### src/rtl/pipe_dbg_pkg.sv
// Shared constants, state encoding and the command decoder for the pipeline debug sequencer.
package pipe_dbg_pkg;

  localparam logic [7:0] CMD_STEP  = 8'h73;
  localparam logic [7:0] CMD_RUN   = 8'h63;
  localparam logic [7:0] CMD_PAUSE = 8'h70;
  localparam logic [7:0] CMD_DUMP  = 8'h64;

  // ST_ECHO is only reachable when DBG_ECHO_EN is defined.
  typedef enum logic [1:0] {
    ST_IDLE = 2'd0,
    ST_ECHO = 2'd1,
    ST_STEP = 2'd2,
    ST_DUMP = 2'd3
  } state_t;

  typedef struct packed {
    state_t nxt;
    logic   set_run;
    logic   clr_run;
  } cmd_act_t;

  // IDX_W: width of the dump byte index for a given word count.
  function automatic int idx_w(input int num_words);
    return $clog2(num_words * 4);
  endfunction

  function automatic cmd_act_t decode_cmd(input logic [7:0] b);
    cmd_act_t a;
    a = '{nxt: ST_IDLE, set_run: 1'b0, clr_run: 1'b0};
    case (b)
      CMD_STEP:  begin a.nxt = ST_STEP; a.clr_run = 1'b1; end
      CMD_RUN:   a.set_run = 1'b1;
      CMD_PAUSE: a.clr_run = 1'b1;
      CMD_DUMP:  a.nxt = ST_DUMP;
      default:   ;
    endcase
    return a;
  endfunction

endpackage

### src/rtl/pipeline_debug_sequencer_if.sv
// Bundle of command, FIFO, snapshot and pipeline-control signals around the debug sequencer.
// rx_data is valid only in the cycle rx_data_rdy=1; a push happens in any cycle with fifo_wr_en=1, which is never asserted while fifo_full=1.
interface pipeline_debug_sequencer_if #(parameter int NUM_WORDS = 8);
  import pipe_dbg_pkg::*;

  logic [7:0]              rx_data;
  logic                    rx_data_rdy;
  logic                    fifo_full;
  logic                    fifo_wr_en;
  logic [7:0]              fifo_din;
  logic [NUM_WORDS*32-1:0] snapshot;
  logic                    pipe_clk_en;
  logic                    running;
  logic                    busy;
  state_t                  dbg_state;

  modport slave (
    input  rx_data, rx_data_rdy, fifo_full, snapshot,
    output fifo_wr_en, fifo_din, pipe_clk_en, running, busy, dbg_state
  );

  modport master (
    output rx_data, rx_data_rdy, fifo_full, snapshot,
    input  fifo_wr_en, fifo_din, pipe_clk_en, running, busy, dbg_state
  );
endinterface

### src/rtl/dbg_byte_serializer.sv
// Shadow copy of the snapshot plus byte index; presents word 0 first, each word MSB byte first.
module dbg_byte_serializer
  import pipe_dbg_pkg::*;
#(
  parameter int NUM_WORDS = 8
) (
  input  logic                    clk,
  input  logic                    rst,
  input  logic                    i_load,
  input  logic                    i_advance,
  input  logic [NUM_WORDS*32-1:0] i_snapshot,
  output logic [7:0]              o_byte,
  output logic                    o_last
);
  localparam int NBYTES = NUM_WORDS * 4;
  localparam int IDX_W  = idx_w(NUM_WORDS);

  logic [NUM_WORDS*32-1:0] r_shadow;
  logic [IDX_W-1:0]        r_idx;
  logic [7:0]              w_bytes [NBYTES];

  for (genvar gb = 0; gb < NBYTES; gb++) begin : g_bytes
    assign w_bytes[gb] = r_shadow[32*(gb/4) + 31 - 8*(gb%4) -: 8];
  end

  assign o_byte = w_bytes[r_idx];
  assign o_last = (r_idx == IDX_W'(NBYTES - 1));

  // Index wraps to 0 on the final byte so the next dump starts clean.
  always_ff @(posedge clk) begin
    if (rst) begin
      r_shadow <= '0;
      r_idx    <= '0;
    end else if (i_load) begin
      r_shadow <= i_snapshot;
      r_idx    <= '0;
    end else if (i_advance) begin
      r_idx <= o_last ? '0 : r_idx + IDX_W'(1);
    end
  end

endmodule

### src/rtl/pipeline_debug_sequencer.sv
// Run/step/dump controller: decodes UART command bytes, gates the pipeline clock enable and
// serialises a latched snapshot into the tx FIFO. Optional feature macro: DBG_ECHO_EN (echo every command byte).
module pipeline_debug_sequencer
  import pipe_dbg_pkg::*;
#(
  parameter int NUM_WORDS = 8
) (
  input  logic                         clk,
  input  logic                         rst,
  pipeline_debug_sequencer_if.slave    bus
);
  state_t     r_state, w_state_next;
  logic       r_running, w_running_next;
  logic       w_load, w_advance, w_take;
  logic       w_wr_en;
  logic [7:0] w_din, w_byte, w_cmd_byte;
  logic       w_last;
  cmd_act_t   w_act;

`ifdef DBG_ECHO_EN
  logic [7:0] r_cmd;

  always_ff @(posedge clk) begin
    if (rst) r_cmd <= 8'h00;
    else if (r_state == ST_IDLE && bus.rx_data_rdy) r_cmd <= bus.rx_data;
  end

  // The command acts once its echo has been pushed.
  assign w_cmd_byte = r_cmd;
  assign w_take     = (r_state == ST_ECHO) && !bus.fifo_full;
`else
  assign w_cmd_byte = bus.rx_data;
  assign w_take     = (r_state == ST_IDLE) && bus.rx_data_rdy;
`endif

  assign w_act = decode_cmd(w_cmd_byte);

  always_ff @(posedge clk) begin
    if (rst) begin
      r_state   <= ST_IDLE;
      r_running <= 1'b0;
    end else begin
      r_state   <= w_state_next;
      r_running <= w_running_next;
    end
  end

  always_comb begin
    w_state_next   = r_state;
    w_running_next = r_running;
    w_load         = 1'b0;
    w_advance      = 1'b0;
    w_wr_en        = 1'b0;
    w_din          = 8'h00;
    case (r_state)
      ST_IDLE: begin
`ifdef DBG_ECHO_EN
        if (bus.rx_data_rdy) w_state_next = ST_ECHO;
`endif
      end
`ifdef DBG_ECHO_EN
      ST_ECHO: begin
        w_din = r_cmd;
        if (!bus.fifo_full) w_wr_en = 1'b1;
      end
`endif
      ST_STEP: w_state_next = ST_IDLE;
      ST_DUMP: begin
        w_din = w_byte;
        if (!bus.fifo_full) begin
          w_wr_en   = 1'b1;
          w_advance = 1'b1;
          if (w_last) w_state_next = ST_IDLE;
        end
      end
      default: w_state_next = ST_IDLE;
    endcase
    if (w_take) begin
      w_state_next = w_act.nxt;
      w_load       = (w_act.nxt == ST_DUMP);
      if (w_act.set_run) w_running_next = 1'b1;
      if (w_act.clr_run) w_running_next = 1'b0;
    end
  end

  dbg_byte_serializer #(.NUM_WORDS(NUM_WORDS)) u_ser (
    .clk        (clk),
    .rst        (rst),
    .i_load     (w_load),
    .i_advance  (w_advance),
    .i_snapshot (bus.snapshot),
    .o_byte     (w_byte),
    .o_last     (w_last)
  );

  // Free-run is frozen (not cleared) while busy, so it resumes after a dump.
  assign bus.pipe_clk_en = (r_running && r_state == ST_IDLE) || (r_state == ST_STEP);
  assign bus.running     = r_running;
  assign bus.busy        = (r_state != ST_IDLE);
  assign bus.fifo_wr_en  = w_wr_en;
  assign bus.fifo_din    = w_din;
  assign bus.dbg_state   = r_state;

endmodule
### src/flat_wrapper.sv
// flat-port wrapper written by rule: the top's interface ports become plain ports
module pipeline_debug_sequencer_flat import pipe_dbg_pkg::*;
#(
  parameter int NUM_WORDS = 8
)
  (clk, rst, bus_rx_data, bus_rx_data_rdy, bus_fifo_full, bus_snapshot, bus_fifo_wr_en, bus_fifo_din, bus_pipe_clk_en, bus_running, bus_busy, bus_dbg_state);
  pipeline_debug_sequencer_if #(.NUM_WORDS(NUM_WORDS)) bus_i ();
  input  logic clk;
  input  logic rst;
  input wire logic [$bits(bus_i.rx_data)-1:0] bus_rx_data;
  input wire logic [$bits(bus_i.rx_data_rdy)-1:0] bus_rx_data_rdy;
  input wire logic [$bits(bus_i.fifo_full)-1:0] bus_fifo_full;
  input wire logic [$bits(bus_i.snapshot)-1:0] bus_snapshot;
  output wire logic [$bits(bus_i.fifo_wr_en)-1:0] bus_fifo_wr_en;
  output wire logic [$bits(bus_i.fifo_din)-1:0] bus_fifo_din;
  output wire logic [$bits(bus_i.pipe_clk_en)-1:0] bus_pipe_clk_en;
  output wire logic [$bits(bus_i.running)-1:0] bus_running;
  output wire logic [$bits(bus_i.busy)-1:0] bus_busy;
  output wire logic [$bits(bus_i.dbg_state)-1:0] bus_dbg_state;
  assign bus_i.rx_data = bus_rx_data;
  assign bus_i.rx_data_rdy = bus_rx_data_rdy;
  assign bus_i.fifo_full = bus_fifo_full;
  assign bus_i.snapshot = bus_snapshot;
  assign bus_fifo_wr_en = bus_i.fifo_wr_en;
  assign bus_fifo_din = bus_i.fifo_din;
  assign bus_pipe_clk_en = bus_i.pipe_clk_en;
  assign bus_running = bus_i.running;
  assign bus_busy = bus_i.busy;
  assign bus_dbg_state = bus_i.dbg_state;
  pipeline_debug_sequencer #(.NUM_WORDS(NUM_WORDS)) u_core (.clk(clk), .rst(rst), .bus(bus_i));
endmodule
### config.mk
export PLATFORM = ihp-sg13g2
export DESIGN_NAME = pipeline_debug_sequencer_flat
export DESIGN_NICKNAME = d
export VERILOG_FILES = /design/src/rtl/pipe_dbg_pkg.sv /design/src/rtl/pipeline_debug_sequencer_if.sv /design/src/rtl/dbg_byte_serializer.sv /design/src/rtl/pipeline_debug_sequencer.sv /design/src/flat_wrapper.sv
export SDC_FILE = /design/constraint.sdc
export NUM_CORES = 1
export LEC_CHECK = 0
export BUFFER_PORTS_ARGS = -buffer_cell sg13g2_buf_2
export CAP_MARGIN = 15
export CORE_ASPECT_RATIO = 0.6
export CORE_MARGIN = 24
export CORE_UTILIZATION = 50
export CTS_CLUSTER_SIZE = 8
export DETAILED_ROUTE_END_ITERATION = 16
export PLACE_DENSITY = 0.74
export SYNTH_ARGS = -nofsm -noshare
export SYNTH_HDL_FRONTEND = slang
export SYNTH_SLANG_ARGS = --single-unit
### constraint.sdc
create_clock -name clk -period 1.83 [get_ports clk]
set_input_delay 0.0915 -clock clk [delete_from_list [all_inputs] [get_ports clk]]
set_output_delay 0.0915 -clock clk [all_outputs]
set_load 0.05 [all_outputs]
Word-level counts from Yosys, hierarchy flattened
Index checks and enable logic that the tools add are counted.

Add/subtract/negate cells: 1. Multiply operators: 0. Div/mod/pow operators: 0. Magnitude comparators: 1. Eq/ne operators: 11. Shift-type cells: 0. Multiplexer cells: 17. Bitwise logic cells: 1. Reduce and logical (&&, ||, !) cells: 10.

Operator list (count): $bmux W8 S5 (1); $eq A8 B7 Y1 const B (4); $mux W8 (3); $pmux W2 S2 (2); $mux W1 (7); $eq A2 B2 Y1 const B (3); $ge A6 B6 Y1 const B (1); $mux W2 (3); $ne A3 B2 Y1 const B (2); $not A5 Y6 (1); $add A5 B1 Y5 const B (1); $eq A5 B5 Y1 const B (1); $mux W5 (1); $reduce_bool A2 Y1 (2); $reduce_or A2 Y1 (2); $reduce_and A3 Y1 (1); $logic_and A1 B1 Y1 (2); $logic_not A2 Y1 (1); $ne A2 B1 Y1 const B (1); $reduce_and A2 Y1 (1); $logic_or A1 B1 Y1 (1).

Flip-flop bits (word level): 264. Latch bits: 0. Memory bits (writable): 0. Memory bits (read-only): 0. Bits of input ports: 268. Logic and storage cells: 45. Memories kept: 0.

Depth between registers and ports, before layout
Gate-level depths: netlist (run 1).

Word-level depth: 5. Mapped depth: 9. Gate-level depth less buffers: 5.

Cells and area by module
Synthesis (run 1) repeated with hierarchy kept, for this count alone.

Cells, all modules: 1350. Area total of the unflattened synthesis: 24839.1 sq um.

By module, submodules not included: dbg_byte_serializer (instances 1, cells an instance 1310, area each 24340.2 sq um, sequential area each 12786.1 sq um); pipeline_debug_sequencer (instances 1, cells an instance 40, area each 498.9 sq um, sequential area each 147.0 sq um).

Least setup slack after synthesis (run 1)
OpenSTA, ideal clock, no wires.

Path kind: register to register. Start point: reg u_core.r_state[0], in the netlist u_core.bus.dbg_state[0]. End point: reg u_core.u_ser.r_idx[2]. Library setup time: 0.130 ns. Arrival time: 1.323 ns. Data required time: 1.700 ns. Setup slack: 0.377 ns. Cell stages (with the launch flop): 7. Path through: dfrbpq_1 nand2_1 buf_2 nor2_1 nand3_1 xor2_1 nor3_1.

Elaborated cells between the ends (all ways): 6. Those cells by class: eq/ne (1); mux (2); reduce/logical (3).

RTL lines: from (decl) (line pipeline_debug_sequencer.sv:12) `state_t r_state, w_state_next;`; from (signal assigned) (line pipeline_debug_sequencer.sv:43) `r_state <= w_state_next;`; $eq A2 B2 Y1; $mux W1; via bus_fifo_wr_en (line flat_wrapper.sv:14) `output wire logic [$bits(bus_i.fifo_wr_en)-1:0] bus_fifo_wr_en;`; to (signal assigned) (line dbg_byte_serializer.sv:38) `r_idx <= o_last ? '0 : r_idx + IDX_W'(1);`; to (decl) (line dbg_byte_serializer.sv:19) `logic [IDX_W-1:0] r_idx;`.

The timed path passes the listed nets, and every way through them passes these cells. A chain may end at the register's enable or synchronous reset.

Final worst setup path (run 1)
Start point: reg u_core.u_ser.r_idx[0]. End point: out bus_fifo_din[7].

Cells in the longest elaborated chain, start to end: 5.

RTL lines: $not A5 Y6 (not written as such) (line dbg_byte_serializer.sv:26) `assign o_byte = w_bytes[r_idx];`; $bmux W8 S5 (line dbg_byte_serializer.sv:26); $mux W8 (not written as such) (2 in a row) (line dbg_byte_serializer.sv:26); $mux W8 (line pipeline_debug_sequencer.sv:55) `case (r_state)`; to (decl) (line flat_wrapper.sv:15) `output wire logic [$bits(bus_i.fifo_din)-1:0] bus_fifo_din;`.

No other way between the ends. The select of a mux whose other input is x is not followed.

==> results of run 1 <==
==> layout make-up <==
type	count	share of cell area, %
Tie cell	264	5.18
Sequential cell	264	35.0
Timing Repair Buffer	720	22.6
Clock buffer	49	6.01
Multi-Input combinational cell	990	31.1
Inverter	4	0.0589
==> power groups by stage <==
stage          logic [W]  registers [W]  clock network [W]
2_1_floorplan   0.000138        0.00789                  0
3_3_place_gp    0.000396        0.00789                  0
3_5_place_dp    0.000398        0.00789                  0
4_1_cts         0.000724        0.00783            0.00577
5_1_grt         0.000805        0.00783            0.00597
6_report        0.000752        0.00783            0.00574
==> stage by stage <==
stage / area, sq um / hold slack (ns) / setup WS, ns / std cells
2_1_floorplan: 28500 / 0.191 / 0.377 / 1642
3_3_place_gp: 30600 / 0.258 / 0.194 / 1996
3_5_place_dp: 30600 / 0.261 / 0.172 / 1996
4_1_cts: 36900 / 0.000627 / 0.0377 / 2291
5_1_grt: 37000 / 0.00354 / 0.00122 / 2291
6_report: 37000 / 0.0280 / 0.0939 / 2291
==> sequential cells by signal, summed over array words and instances, names as in the netlist <==
name and flops:
u_core.bus.dbg_state 2, u_core.u_ser.r_idx 5, u_core.u_ser.r_shadow 256, u_core.bus.running 1
==> logic make-up after synthesis <==
family / count (synthesis) / share of synthesized area [%]
AOI/OAI and AO/OA: 324 / 14.9
xor gates and xnor gates: 5 / 0.273
buffers and inverters: 124 / 8.24
DFF: 264 / 48.6
muxes: 68 / 8.76
other: 1 / 0.0273
and+or+nand+nor: 593 / 19.2
==> cell usage in the layout (no fill, tap or decap), types with 6 or more instances in the layout <==
| cell type | Yosys | final |
|---|---|---|
| sg13g2_dfrbpq_1 | 264 | 260 |
| sg13g2_nor3_2 | 1 | 6 |
| sg13g2_mux4_1 | 55 | 55 |
| sg13g2_nand2_1 | 338 | 338 |
| sg13g2_nor3_1 | 12 | 7 |
| sg13g2_buf_2 | 14 | 311 |
| sg13g2_dlygate4sd3_1 | 0 | 246 |
| sg13g2_nor2_1 | 7 | 7 |
| sg13g2_buf_1 | 39 | 137 |
| sg13g2_buf_4 | 33 | 11 |
| sg13g2_buf_16 | 22 | 49 |
| sg13g2_nand2_2 | 180 | 180 |
| sg13g2_nand2b_1 | 41 | 41 |
| sg13g2_a21oi_2 | 180 | 180 |
| sg13g2_buf_8 | 12 | 15 |
| sg13g2_mux2_1 | 13 | 13 |
| sg13g2_o21ai_1 | 38 | 38 |
| sg13g2_a22oi_1 | 16 | 16 |
| sg13g2_a21oi_1 | 88 | 88 |
| sg13g2_tiehi | 1 | 264 |
==> worst max-delay path by stage <==
stage                                           end  slack [ns]  cells past startpoint
after floorplan               u_core.u_ser.r_idx[2]        0.38                      6
after global placement              bus_fifo_din[2]        0.19                      7
after detailed placement  u_core.u_ser.r_shadow[16]        0.17                      9
after CTS                           bus_fifo_din[7]        0.04                      8
after global routing                bus_fifo_din[6]       0.001                      8
final                               bus_fifo_din[7]        0.09                      8
==> Yosys cell counts <==
cell type        instances
sg13g2_buf_1            39
sg13g2_buf_4            33
sg13g2_nand2_1         338
sg13g2_mux2_1           13
sg13g2_inv_1             4
sg13g2_o21ai_1          38
sg13g2_nand3_1           2
sg13g2_nand4_1           1
sg13g2_a21oi_2         180
sg13g2_nor2b_1           2
sg13g2_nor4_1            2
sg13g2_or2_1             2
sg13g2_nand2_2         180
sg13g2_nor3_1           12
sg13g2_a21o_1            1
sg13g2_dfrbpq_1        264
sg13g2_buf_16           22
sg13g2_buf_2            14
sg13g2_tiehi             1
sg13g2_and4_2            1
sg13g2_a22oi_1          16
sg13g2_nand2b_1         41
sg13g2_mux4_1           55
sg13g2_buf_8            12
sg13g2_nand3b_1          1
sg13g2_a21oi_1          88
sg13g2_xor2_1            2
sg13g2_xnor2_1           3
sg13g2_or4_1             1
sg13g2_nor3_2            1
sg13g2_a221oi_1          1
sg13g2_nor2_1            7
sg13g2_and2_1            2
==> timing repair <==
item | CTS | global route
setup endpoints to repair | 7 | 5
hold buffers | 246 | 0
setup buffers | 0 | 0
pin swaps | 0 | 3
resized for setup | 11 | 5
endpoints found under the hold margin | 246 | 0
==> metal layers <==
metal,track usage [%],vias to the layer above
Metal5,0.0774,-
Metal3,17.6,241
Metal2,27.2,5771
Metal4,0.136,6
Metal1,-,6482
==> worst max-delay path: stages (launching register included) <==
cell,delay [ns]
sg13g2_dfrbpq_2,0.24
sg13g2_buf_2,0.14
sg13g2_buf_2,0.17
sg13g2_mux4_1,0.26
sg13g2_mux4_1,0.19
sg13g2_nand2b_1,0.09
sg13g2_o21ai_1,0.06
sg13g2_nor3_1,0.07
sg13g2_buf_2,0.16
==> summary by stage, run 1 <==
Critical path
In this run the critical register-to-register path is captured at u_core.u_ser.r_shadow[246]. For the worst setup path, the data required time is 1.74 ns. The worst register-to-register path has a setup slack of 0.23 ns. The setup path with the least slack is of type reg2out.

In this run the worst path has a maximum fanout of 7. The launch point of the critical path is u_core.u_ser.r_idx[0]. The worst setup path is launched from a flip-flop.

The arrival time of data at the critical path endpoint is 1.64 ns. The number of cells traversed by the worst register-to-register path is 8. STA classifies the critical path endpoint as an output port.

The worst register-to-register path begins at u_core.bus.dbg_state[1].

Placed design
The detailed placer's ending HPWL is 51.1 mm. During placement, the flow inserted port buffers numbering 281. At the end of routability-driven placement, the weighted congestion stood at 0.566.

Global route
Entering global routing, the biggest net connects 9 pins. The first-pass GRT wire length is 100 mm. The via count of the first global-routing pass was 13,600.

The initial antenna violation count was 0. Global routing used 11.0% of the available tracks across all layers. The overall overflow remaining after global route is 0.

Route
The final antenna-violating net count is 0. The detailed router placed 12,500 vias in this run. After detailed routing, the total wire length is 67.0 mm.

In the final routing, the length of wire on Metal2 measures 36.0 mm. The starting DRC count in detailed routing is 601. For this run, design rule violations remaining after detail routing come to 0. The routed wire length on Metal3 is 29.3 mm. The wire length on Metal4 is 1.64 mm. The number of iterations in the first detailed-routing pass is 5. Using the TritonRoute via totals, the vias-per-cell ratio works out to 5.46. Routed signal wires occupy layers up through Metal5. Dividing the detail-routed wire length by the instance count gives 29.3 um.

Logic synthesis
For this run, the number of Yosys warnings is 1. The register area share after synthesis is 48.6%. Synthesis inferred 264 register bits. In this run the mean area of a mapped cell was 19.3 sq um. Synthesis produced a netlist whose cell count is 1,379. The number of different library cells used by synthesis comes to 33. The mapped cell area is 26,600 sq um. The most area-hungry cell type in the Yosys netlist is sg13g2_dfrbpq_1. The share of synthesized area in the top cell type comes to 48.6%.

By area the synthesized netlist is led by sg13g2_dfrbpq_1 (49%), sg13g2_a21oi_2 (9.8%), sg13g2_nand2_1 (9.2%), sg13g2_mux4_1 (7.9%), sg13g2_nand2_2 (7.4%).

Timing
The worst path uses 94.9% of the clock period. The smallest clock period supported by the final layout is computed as 1.74 ns. For the pin with the worst max-slew slack, the measured transition is 0.289 ns. Setup violations remaining at the end of the flow were counted as 0. Derived from the worst setup path, the maximum achievable clock frequency is 576 MHz.

The number of max-fanout violations in the final report is 0. Setup repair after global routing left no endpoint under its margin. The aggregate negative setup slack is 0 ns. The worst pin sits at a relative slew slack of 88.5%. The number of slew-limit violations in the final report is 0. The number of hold violations in the final report is 0. Between clock sinks in the finished design, the worst skew comes to 0.00410 ns.

Min path
The worst hold path was traced through 3 stages. The path class of the tightest hold or removal check is in2reg. The worst hold path begins at bus_snapshot[215].

The path with the worst hold slack has its endpoint at u_core.u_ser.r_shadow[215].

Status
The run finished with clean final reports.

Floorplan
The floorplan step set the die height to 227 um. The number of tapcells is 0. The initialized floorplan defines 46 standard-cell rows. Measured along the x axis, the die boundary spans 346 um. The starting density of the core is 51.4%. The area of the die is 78,400 sq um. The total area inside the core boundary comes to 51,700 sq um. The count of pins on the block boundary is 282.

Final layout
The end-of-flow core utilization is 71.4%. The growth of design area from synthesis to finish is 38.9%. The number of antenna diodes in the final layout is 0. Summing all multi-input logic gate instances after layout gives 11,500 sq um. The number of fillers in the final layout is 2,224. Summing all flip-flop and latch instances after layout gives 12,900 sq um. Cells with a size suffix above 1 make up 33.1% of the layout. The count of nets after finishing is 2,554.

Power and ir drop
The internal power consumption is 0.0122 W. The share of total power dissipated in the clock network is 40.1%. The sequential cell fraction of total power is 54.7%.

In this run switching power makes up 15.0% of total power. The static leakage power is 1230 nW. After layout, the design draws a total of 0.0143 W.

For this design the ratio of total power to cell area is 388 nW/um^2. The peak supply drop is 12.9 mV. For this design the total switching power over the nets is 0.00215 W. The share of total power in combinational logic is 5.2%.

Clock network
The tree built by TritonCTS fans out to 264 sinks. The clock root buffer is sg13g2_buf_16. After clock tree synthesis, the clock-pin slew on the worst setup and hold paths is 0.03 ns. The number of buffers between clock root and the deepest sink is 3.

The TritonCTS clock tree is built. The clock reaches the later pin of the worst-skew pair after 0.26 ns. The number of CTS-inserted buffers is 42. CTS built an H-tree with a depth of 3.

Run
The number of max-capacitance violations reported is 0.
Power figures use the tool's default switching activity.
==> run 2, diff against run 1 <==
- CELL_PAD_IN_SITES_DETAIL_PLACEMENT: unset -> 0
- CELL_PAD_IN_SITES_GLOBAL_PLACEMENT: unset -> 1
- PLACE_DENSITY: 0.74 -> unset
- PLACE_DENSITY_LB_ADDON: unset -> 0.1
==> run 2 against run 1 <==
Compared with the run above:
- fmax grew 0.77%
- setup slack better by 0.013 ns
- combinational power shrank 1%
- first-iteration DRC count decreased by 12%
- cell area about the same
- largest power group unchanged
- highest routed layer unchanged
==> summary by stage, run 2 (synthesis results as in run 1) <==
Final layout
The sequential standard cell area is 12,900 sq um (about the same). The number of flip-flops under the largest register name came to 256 (unchanged). The proportion of layout cells with a drive suffix above 1 came to 32.6% (-0.51 points). The leading cell type in the layout, fill and taps excluded is sg13g2_nand2_1. The growth of design area from synthesis to finish is 38.9% (about the same). The diode insertion count for antenna repair is 0 (unchanged). In the layout the commonest cells are sg13g2_nand2_1 (338), sg13g2_buf_2 (300), sg13g2_tiehi (264). The area used by multi-input combinational logic was 11,500 sq um (about the same). The end-of-flow core utilization is 71.4% (about the same). The count of nets after finishing is 2,556 (+0.078%). Ranked by flip-flop count, first place goes to u_core.u_ser.r_shadow. The number of fillers in the final layout is 2,273 (+2.2%).

Floorplan
The cell row count came to 46 (unchanged). The area of the die is 78,400 sq um (unchanged). The starting density of the core was 51.4% (unchanged).

The height of the chip is 227 um (unchanged). The number of tapcells is 0 (unchanged). The count of pins on the block boundary is 282 (unchanged). The width of the die is 346 um (unchanged). The standard cell core area came to 51,700 sq um (unchanged).

Power and ir drop
The power per cell area is 387 nW/um^2 (about the same). The static leakage power was 1220 nW (-0.47%). The peak supply drop came to 24.0 mV (+86%).

The total design power is 0.0143 W (-0.12%).

Clock network
The clock-pin slew of the registers on the worst-case setup and hold paths is 0.03 ns (about the same). The count of H-tree levels built during CTS is 3 (unchanged). The root buffer cell chosen for the clock tree is sg13g2_buf_16. The total setup buffers inserted after CTS came to 0 (unchanged).

The number of buffers between clock root and the deepest sink is 3 (unchanged). The number of clock sinks seen by CTS is 264 (unchanged). The TritonCTS clock tree is built. The worst-skew pair later-pin latency was 0.27 ns (about the same). The number of CTS-inserted buffers is 42 (unchanged).

Min path
The path category of the worst min-delay check is in2reg. The beginning of the worst hold path is bus_snapshot[224].

Timing
The aggregate negative setup slack is 0 ns (unchanged). The part of the cycle the worst path needs came to 94.1% (-0.73 points). Setup repair after global routing left no endpoint under its margin.

The final-report setup violation count is 0 (unchanged). The maximum frequency from static timing analysis is 580 MHz (+0.77%). The largest clock skew in the final design is 0.00551 ns (+0.00141 ns).

The final critical path time including I/O delays and setup is 1.72 ns (-0.0133 ns). The worst slew margin relative to its limit is 86.7% (-1.8 points). The number of slew-limit violations in the final report is 0 (unchanged). The number of max-fanout violations in the final report is 0 (unchanged). The slew at the pin with the worst max-slew slack is 0.333 ns (+0.0444 ns).

The number of hold violations in the final report came to 0 (unchanged).

Critical path
The arrival time of data at the critical path endpoint was 1.63 ns (about the same). The critical setup path kind is reg2out. The maximum net fanout on the critical path is 8 (+1). The launch point of the critical path is u_core.u_ser.r_idx[0]. The worst register-to-register path begins at u_core.bus.dbg_state[0]. The worst setup path is captured at an output port.

STA classifies the critical path startpoint as a flip-flop. The data required time at the worst endpoint is 1.74 ns (about the same).

Global route
The global router's overall resource usage is 11.2% (+0.24 points). The first-pass GRT wire length is 101 mm (+0.81%). The pin count of the biggest net entering global routing is 9 (unchanged).

The via count of the first global-routing pass is 13,600 (+0.081%). The overall overflow remaining after global route is 0 (unchanged). The initial antenna violation count is 0 (unchanged).

Placed design
The number of port buffers came to 281 (unchanged). The placer's final routability congestion estimate came to 0.559 (-1.2%). The detailed placer's ending HPWL is 53.8 mm (+5.1%).

Run
The number of max-capacitance violations reported is 0 (unchanged).

Route
The average detailed-routed wire length per instance came to 29.9 um (+2.1%). The starting DRC count in detailed routing was 526 (-12%). The overall routed net length was 68.5 mm (+2.2%).

The detail-routed via count per cell is 5.39 (-1.1%). The final antenna-violating net count is 0 (unchanged). The number of vias after detailed routing is 12,400 (-1.0%). The remaining routing DRC violations was 0 (unchanged). The number of iterations in the first detailed-routing pass was 4 (-1).

Status
The run finished with clean final reports.
run 2: cell count changes in the layout (fill, tap and decap cells not counted), sizes merged:
cell,delta
buf,+2
run 2: timing repair:
item                                   CTS  global route
setup endpoints to repair                8             8
resized for setup                        8            19
endpoints found under the hold margin  245             1
pin swaps                                0             2
hold buffers                           245             1
run 2: worst max-delay path, cell delays in order, from the launching register on:
cell             delay [ns]
sg13g2_dfrbpq_2        0.23
sg13g2_buf_8           0.12
sg13g2_buf_4           0.13
sg13g2_mux4_1          0.19
sg13g2_mux4_1          0.17
sg13g2_nand2b_1        0.09
sg13g2_o21ai_1         0.06
sg13g2_nor3_1          0.17
sg13g2_buf_2           0.20
run 2: area by class of cell:
cell class | instances | share of cell area [%]
flip-flops and latches | 264 | 35.0
tie cells | 264 | 5.19
inverters | 4 | 0.0589
multi-input cells | 990 | 31.2
repair buffers | 722 | 22.6
clock buffers | 49 | 6.02
run 2: routing by layer:
metal   routed length [um]  GRT usage (%)  up-vias
Metal5                 265          0.159        -
Metal3               31300           18.9      151
Metal2               35900           26.4     5731
Metal1                   -              -     6480
Metal4                1020          0.304        8
run 2: through the flow:
step	setup slack (ns)	hold slack (ns)	cells	area, sq um
2_1_floorplan	0.377	0.191	1642	28500
3_3_place_gp	0.223	0.259	1998	30600
3_5_place_dp	0.191	0.263	1998	30600
4_1_cts	-0.00466	0.000535	2292	36800
5_1_grt	0.00312	0.0117	2293	37000
6_report	0.107	0.0335	2293	37000
run 2: where the power goes:
group | switching, W | total [W] | internal (W)
Combinational | 0.000291 | 0.000743 | 0.000451
Clock | 0.00184 | 0.00573 | 0.00389
Sequential | 0.00000341 | 0.00783 | 0.00783
Total | 0.00214 | 0.0143 | 0.0122
run 2: path summary, 6_finish.rpt:
kind / endpoint / slack [ns] / depth (start not counted)
max: bus_fifo_din[4] / 0.11 / 8
min: u_core.u_ser.r_shadow[224] / 0.03 / 3
max reg2reg: u_core.u_ser.r_shadow[90] / 0.32 / 8
min reg2reg: u_core.u_ser.r_shadow[3] / 0.30 / 2
==> run 3, diff against run 2 <==
- PLACE_DENSITY: unset -> 0.89
- PLACE_DENSITY_LB_ADDON: 0.1 -> unset
==> run 3 against run 2 <==
Compared with the run above:
- first-iteration DRC count rose by 11%
- die area did not move
- sequential power barely moved
- largest cell class unchanged
- sequential share of layout area fell by 0.069 points
- largest power group unchanged
- power barely moved
- highest routed layer unchanged
- clock skew rose by 0.00056 ns
- non-clock buffer count rose by 1
- register-to-register slack got worse by 0.15 ns
- final cell count barely moved
- routed wire length fell by 0.43%
- setup slack got worse by 0.0018 ns
- critical endpoint unchanged
- worst hold slack got worse by 0.0080 ns
==> summary by stage, run 3 (synthesis results as in run 1) <==
Status
The flow ran to the end, and the final reports show no timing, DRC or antenna violations.

Final layout
The proportion of layout cells with a drive suffix above 1 came to 33.2% (+0.64 points). The count of nets after finishing is 2,557 (+0.039%). The area growth from synthesis to layout is 39.2%. The count of placed standard cells in the final layout, fillers left out is 2,294 (+0.044%). The library cells used most frequently in the layout, excluding fill and tap cells, are sg13g2_nand2_1 (338), sg13g2_buf_2 (308), sg13g2_tiehi (264).

The register with the most flip-flops in the final layout is u_core.u_ser.r_shadow. The leading cell type in the layout, fill and taps excluded is sg13g2_nand2_1. The diode insertion count for antenna repair was 0 (unchanged). The number of flip-flops under the largest register name came to 256 (unchanged).

Global route
The via count of the first global-routing pass is 13,500 (-0.80%). The first-pass GRT wire length is 101 mm (about the same). The pin count of the biggest net entering global routing is 9 (unchanged). The global router's overall resource usage is 11.2% (-0.077 points). The initial antenna violation count is 0 (unchanged). The overall overflow remaining after global route was 0 (unchanged).

Route
The remaining routing DRC violations is 0 (unchanged). The overall routed net length is 68.2 mm (-0.43%). The final antenna-violating net count is 0 (unchanged).

The wire length on Metal4 is 1.28 mm (+25%). The starting DRC count in detailed routing was 585 (+11%). The average detailed-routed wire length per instance came to 29.7 um (-0.47%). The number of iterations in the first detailed-routing pass came to 4 (unchanged). The highest layer touched by signal routing is Metal5. The routed wire length on Metal3 is 30.6 mm (-2.3%). The Metal2 wire length was 36.3 mm (+1.1%).

The detail-routed via count per cell is 5.39 (about the same). The number of vias after detailed routing came to 12,400 (unchanged).

Min path
For hold timing, the worst endpoint is u_core.u_ser.r_shadow[77]. The startpoint identified for the worst hold timing path is bus_snapshot[77]. The number of instances on the worst hold path was 3 (unchanged). The path category of the worst min-delay check is in2reg.

Critical path
In this run the critical register-to-register path is launched from u_core.bus.dbg_state[1]. The maximum net fanout on the critical path was 8 (unchanged). The number of cells traversed by the worst register-to-register path is 9 (+1). The data required time at the worst endpoint is 1.74 ns (about the same). The capturing point of the worst reg2reg path is u_core.u_ser.r_shadow[64]. The category of the worst setup path capture point is an output port. The arrival time of data at the critical path endpoint is 1.63 ns (about the same).

The kind of launch point of the worst setup path is a flip-flop. The worst reg-to-reg setup slack is 0.17 ns (-0.15 ns). The critical path in this run is classified as reg2out.

Timing
The number of max-fanout violations in the final report is 0 (unchanged). The number of slew-limit violations in the final report is 0 (unchanged). The final critical path time including I/O delays and setup is 1.72 ns (+0.00179 ns). The maximum frequency from static timing analysis was 580 MHz (-0.10%).

The worst hold slack was 0.0255 ns (-0.00797 ns). The slew at the pin with the worst max-slew slack was 0.289 ns (-0.0443 ns). The worst slew margin relative to its limit came to 88.5% (+1.8 points). The final-report setup violation count was 0 (unchanged). The largest clock skew in the final design came to 0.00607 ns (+0.000558 ns). The number of hold violations in the final report is 0 (unchanged). The part of the cycle the worst path needs was 94.2% (+0.098 points). The aggregate negative setup slack is 0 ns (unchanged).

Run
The number of max-capacitance violations reported is 0 (unchanged).

Clock network
The number of CTS-inserted buffers is 42 (unchanged). The count of H-tree levels built during CTS is 3 (unchanged). The clock-pin slew of the registers on the worst-case setup and hold paths is 0.03 ns (about the same). The number of clock sinks seen by CTS is 264 (unchanged).

The number of buffers between clock root and the deepest sink is 3 (unchanged). The worst-skew pair later-pin latency came to 0.27 ns (about the same). TritonCTS built the clock tree. The clock root buffer is sg13g2_buf_16.

Floorplan
The count of pins on the block boundary is 282 (unchanged). The width of the die is 346 um (unchanged). The starting density of the core is 51.4% (unchanged). The standard cell core area is 51,700 sq um (unchanged). The area of the die is 78,400 sq um (unchanged). The cell row count is 46 (unchanged). The number of tapcells is 0 (unchanged). The height of the chip is 227 um (unchanged).

Power and ir drop
The peak supply drop is 8.97 mV (-63%). The total design power is 0.0143 W (about the same). The static leakage power was 1230 nW (+0.50%).

The power per cell area is 386 nW/um^2 (-0.19%).

Placed design
The placer's final routability congestion estimate is 0.580 (+3.8%). The detailed placer's ending HPWL is 52.8 mm (-1.8%). The number of port buffers was 281 (unchanged).

The count of placed standard cells including taps is 2,003 (+0.25%).
==> run 3: cell types whose count changed in the layout (fill, tap and decap cells not counted), sizes merged <==
cell | before | now
buf | 525 | 532
dlygate4sd3 | 246 | 240
==> run 3: layout make-up <==
cell class / instances / area [sq um]
inverter: 4 / 21.8
tie: 264 / 1920
fill: 2211 / 14700
timing repair buffer: 723 / 8390
multi-input combinational: 990 / 11500
clock buffer: 49 / 2220
sequential: 264 / 12900
==> run 3: worst max path at each step <==
stage / slack [ns] / cells past startpoint / to / from
2_1_floorplan: 0.38 / 6 / u_core.u_ser.r_idx[2] / u_core.bus.dbg_state[0]
3_3_place_gp: 0.11 / 9 / bus_fifo_din[1] / u_core.u_ser.r_idx[0]
3_5_place_dp: 0.04 / 9 / u_core.u_ser.r_shadow[126] / u_core.bus.dbg_state[1]
4_1_cts: 0.007 / 9 / bus_fifo_din[0] / u_core.u_ser.r_idx[1]
5_1_grt: -0.001 / 8 / bus_fifo_din[6] / u_core.u_ser.r_idx[0]
6_report: 0.11 / 8 / bus_fifo_din[4] / u_core.u_ser.r_idx[0]
==> run 3: power breakdown <==
part | internal, W | total [W] | switching (W)
combinational | 0.000443 | 0.000733 | 0.000289
sequential | 0.00783 | 0.00783 | 0.00000303
clock | 0.00389 | 0.00574 | 0.00185
==> run 3: timing repair <==
action                     in CTS  in global routing
hold buffers                  240                  0
setup buffers                   0                  2
resized for setup              25                 26
pin swaps                       5                 10
setup endpoints to repair       8                107
hold endpoints to repair      240                  0
==> run 3: critical path, stage by stage (launching register included) <==
cell and delay [ns]:
sg13g2_dfrbpq_2 0.21, sg13g2_buf_8 0.11, sg13g2_buf_8 0.10, sg13g2_mux4_1 0.22, sg13g2_mux4_1 0.18, sg13g2_nand2b_1 0.08, sg13g2_o21ai_1 0.09, sg13g2_nor3_2 0.21
sg13g2_buf_8 0.15
==> run 3: routing by layer <==
| metal | GRT usage, % | vias up |
|---|---|---|
| Metal5 | 0 | - |
| Metal4 | 0.261 | 2 |
| Metal3 | 18.2 | 190 |
| Metal2 | 27.1 | 5690 |
| Metal1 | - | 6488 |
==> run 3: per-stage QoR <==
step / area [sq um] / utilization, % / worst slack [ns]
2_1_floorplan: 28500 / - / 0.377
3_3_place_gp: 30600 / 59.1 / 0.112
3_5_place_dp: 30600 / 59.1 / 0.0353
4_1_cts: 36900 / 71.3 / 0.00719
5_1_grt: 37000 / 71.5 / -0.00110
6_report: 37000 / 71.5 / 0.105
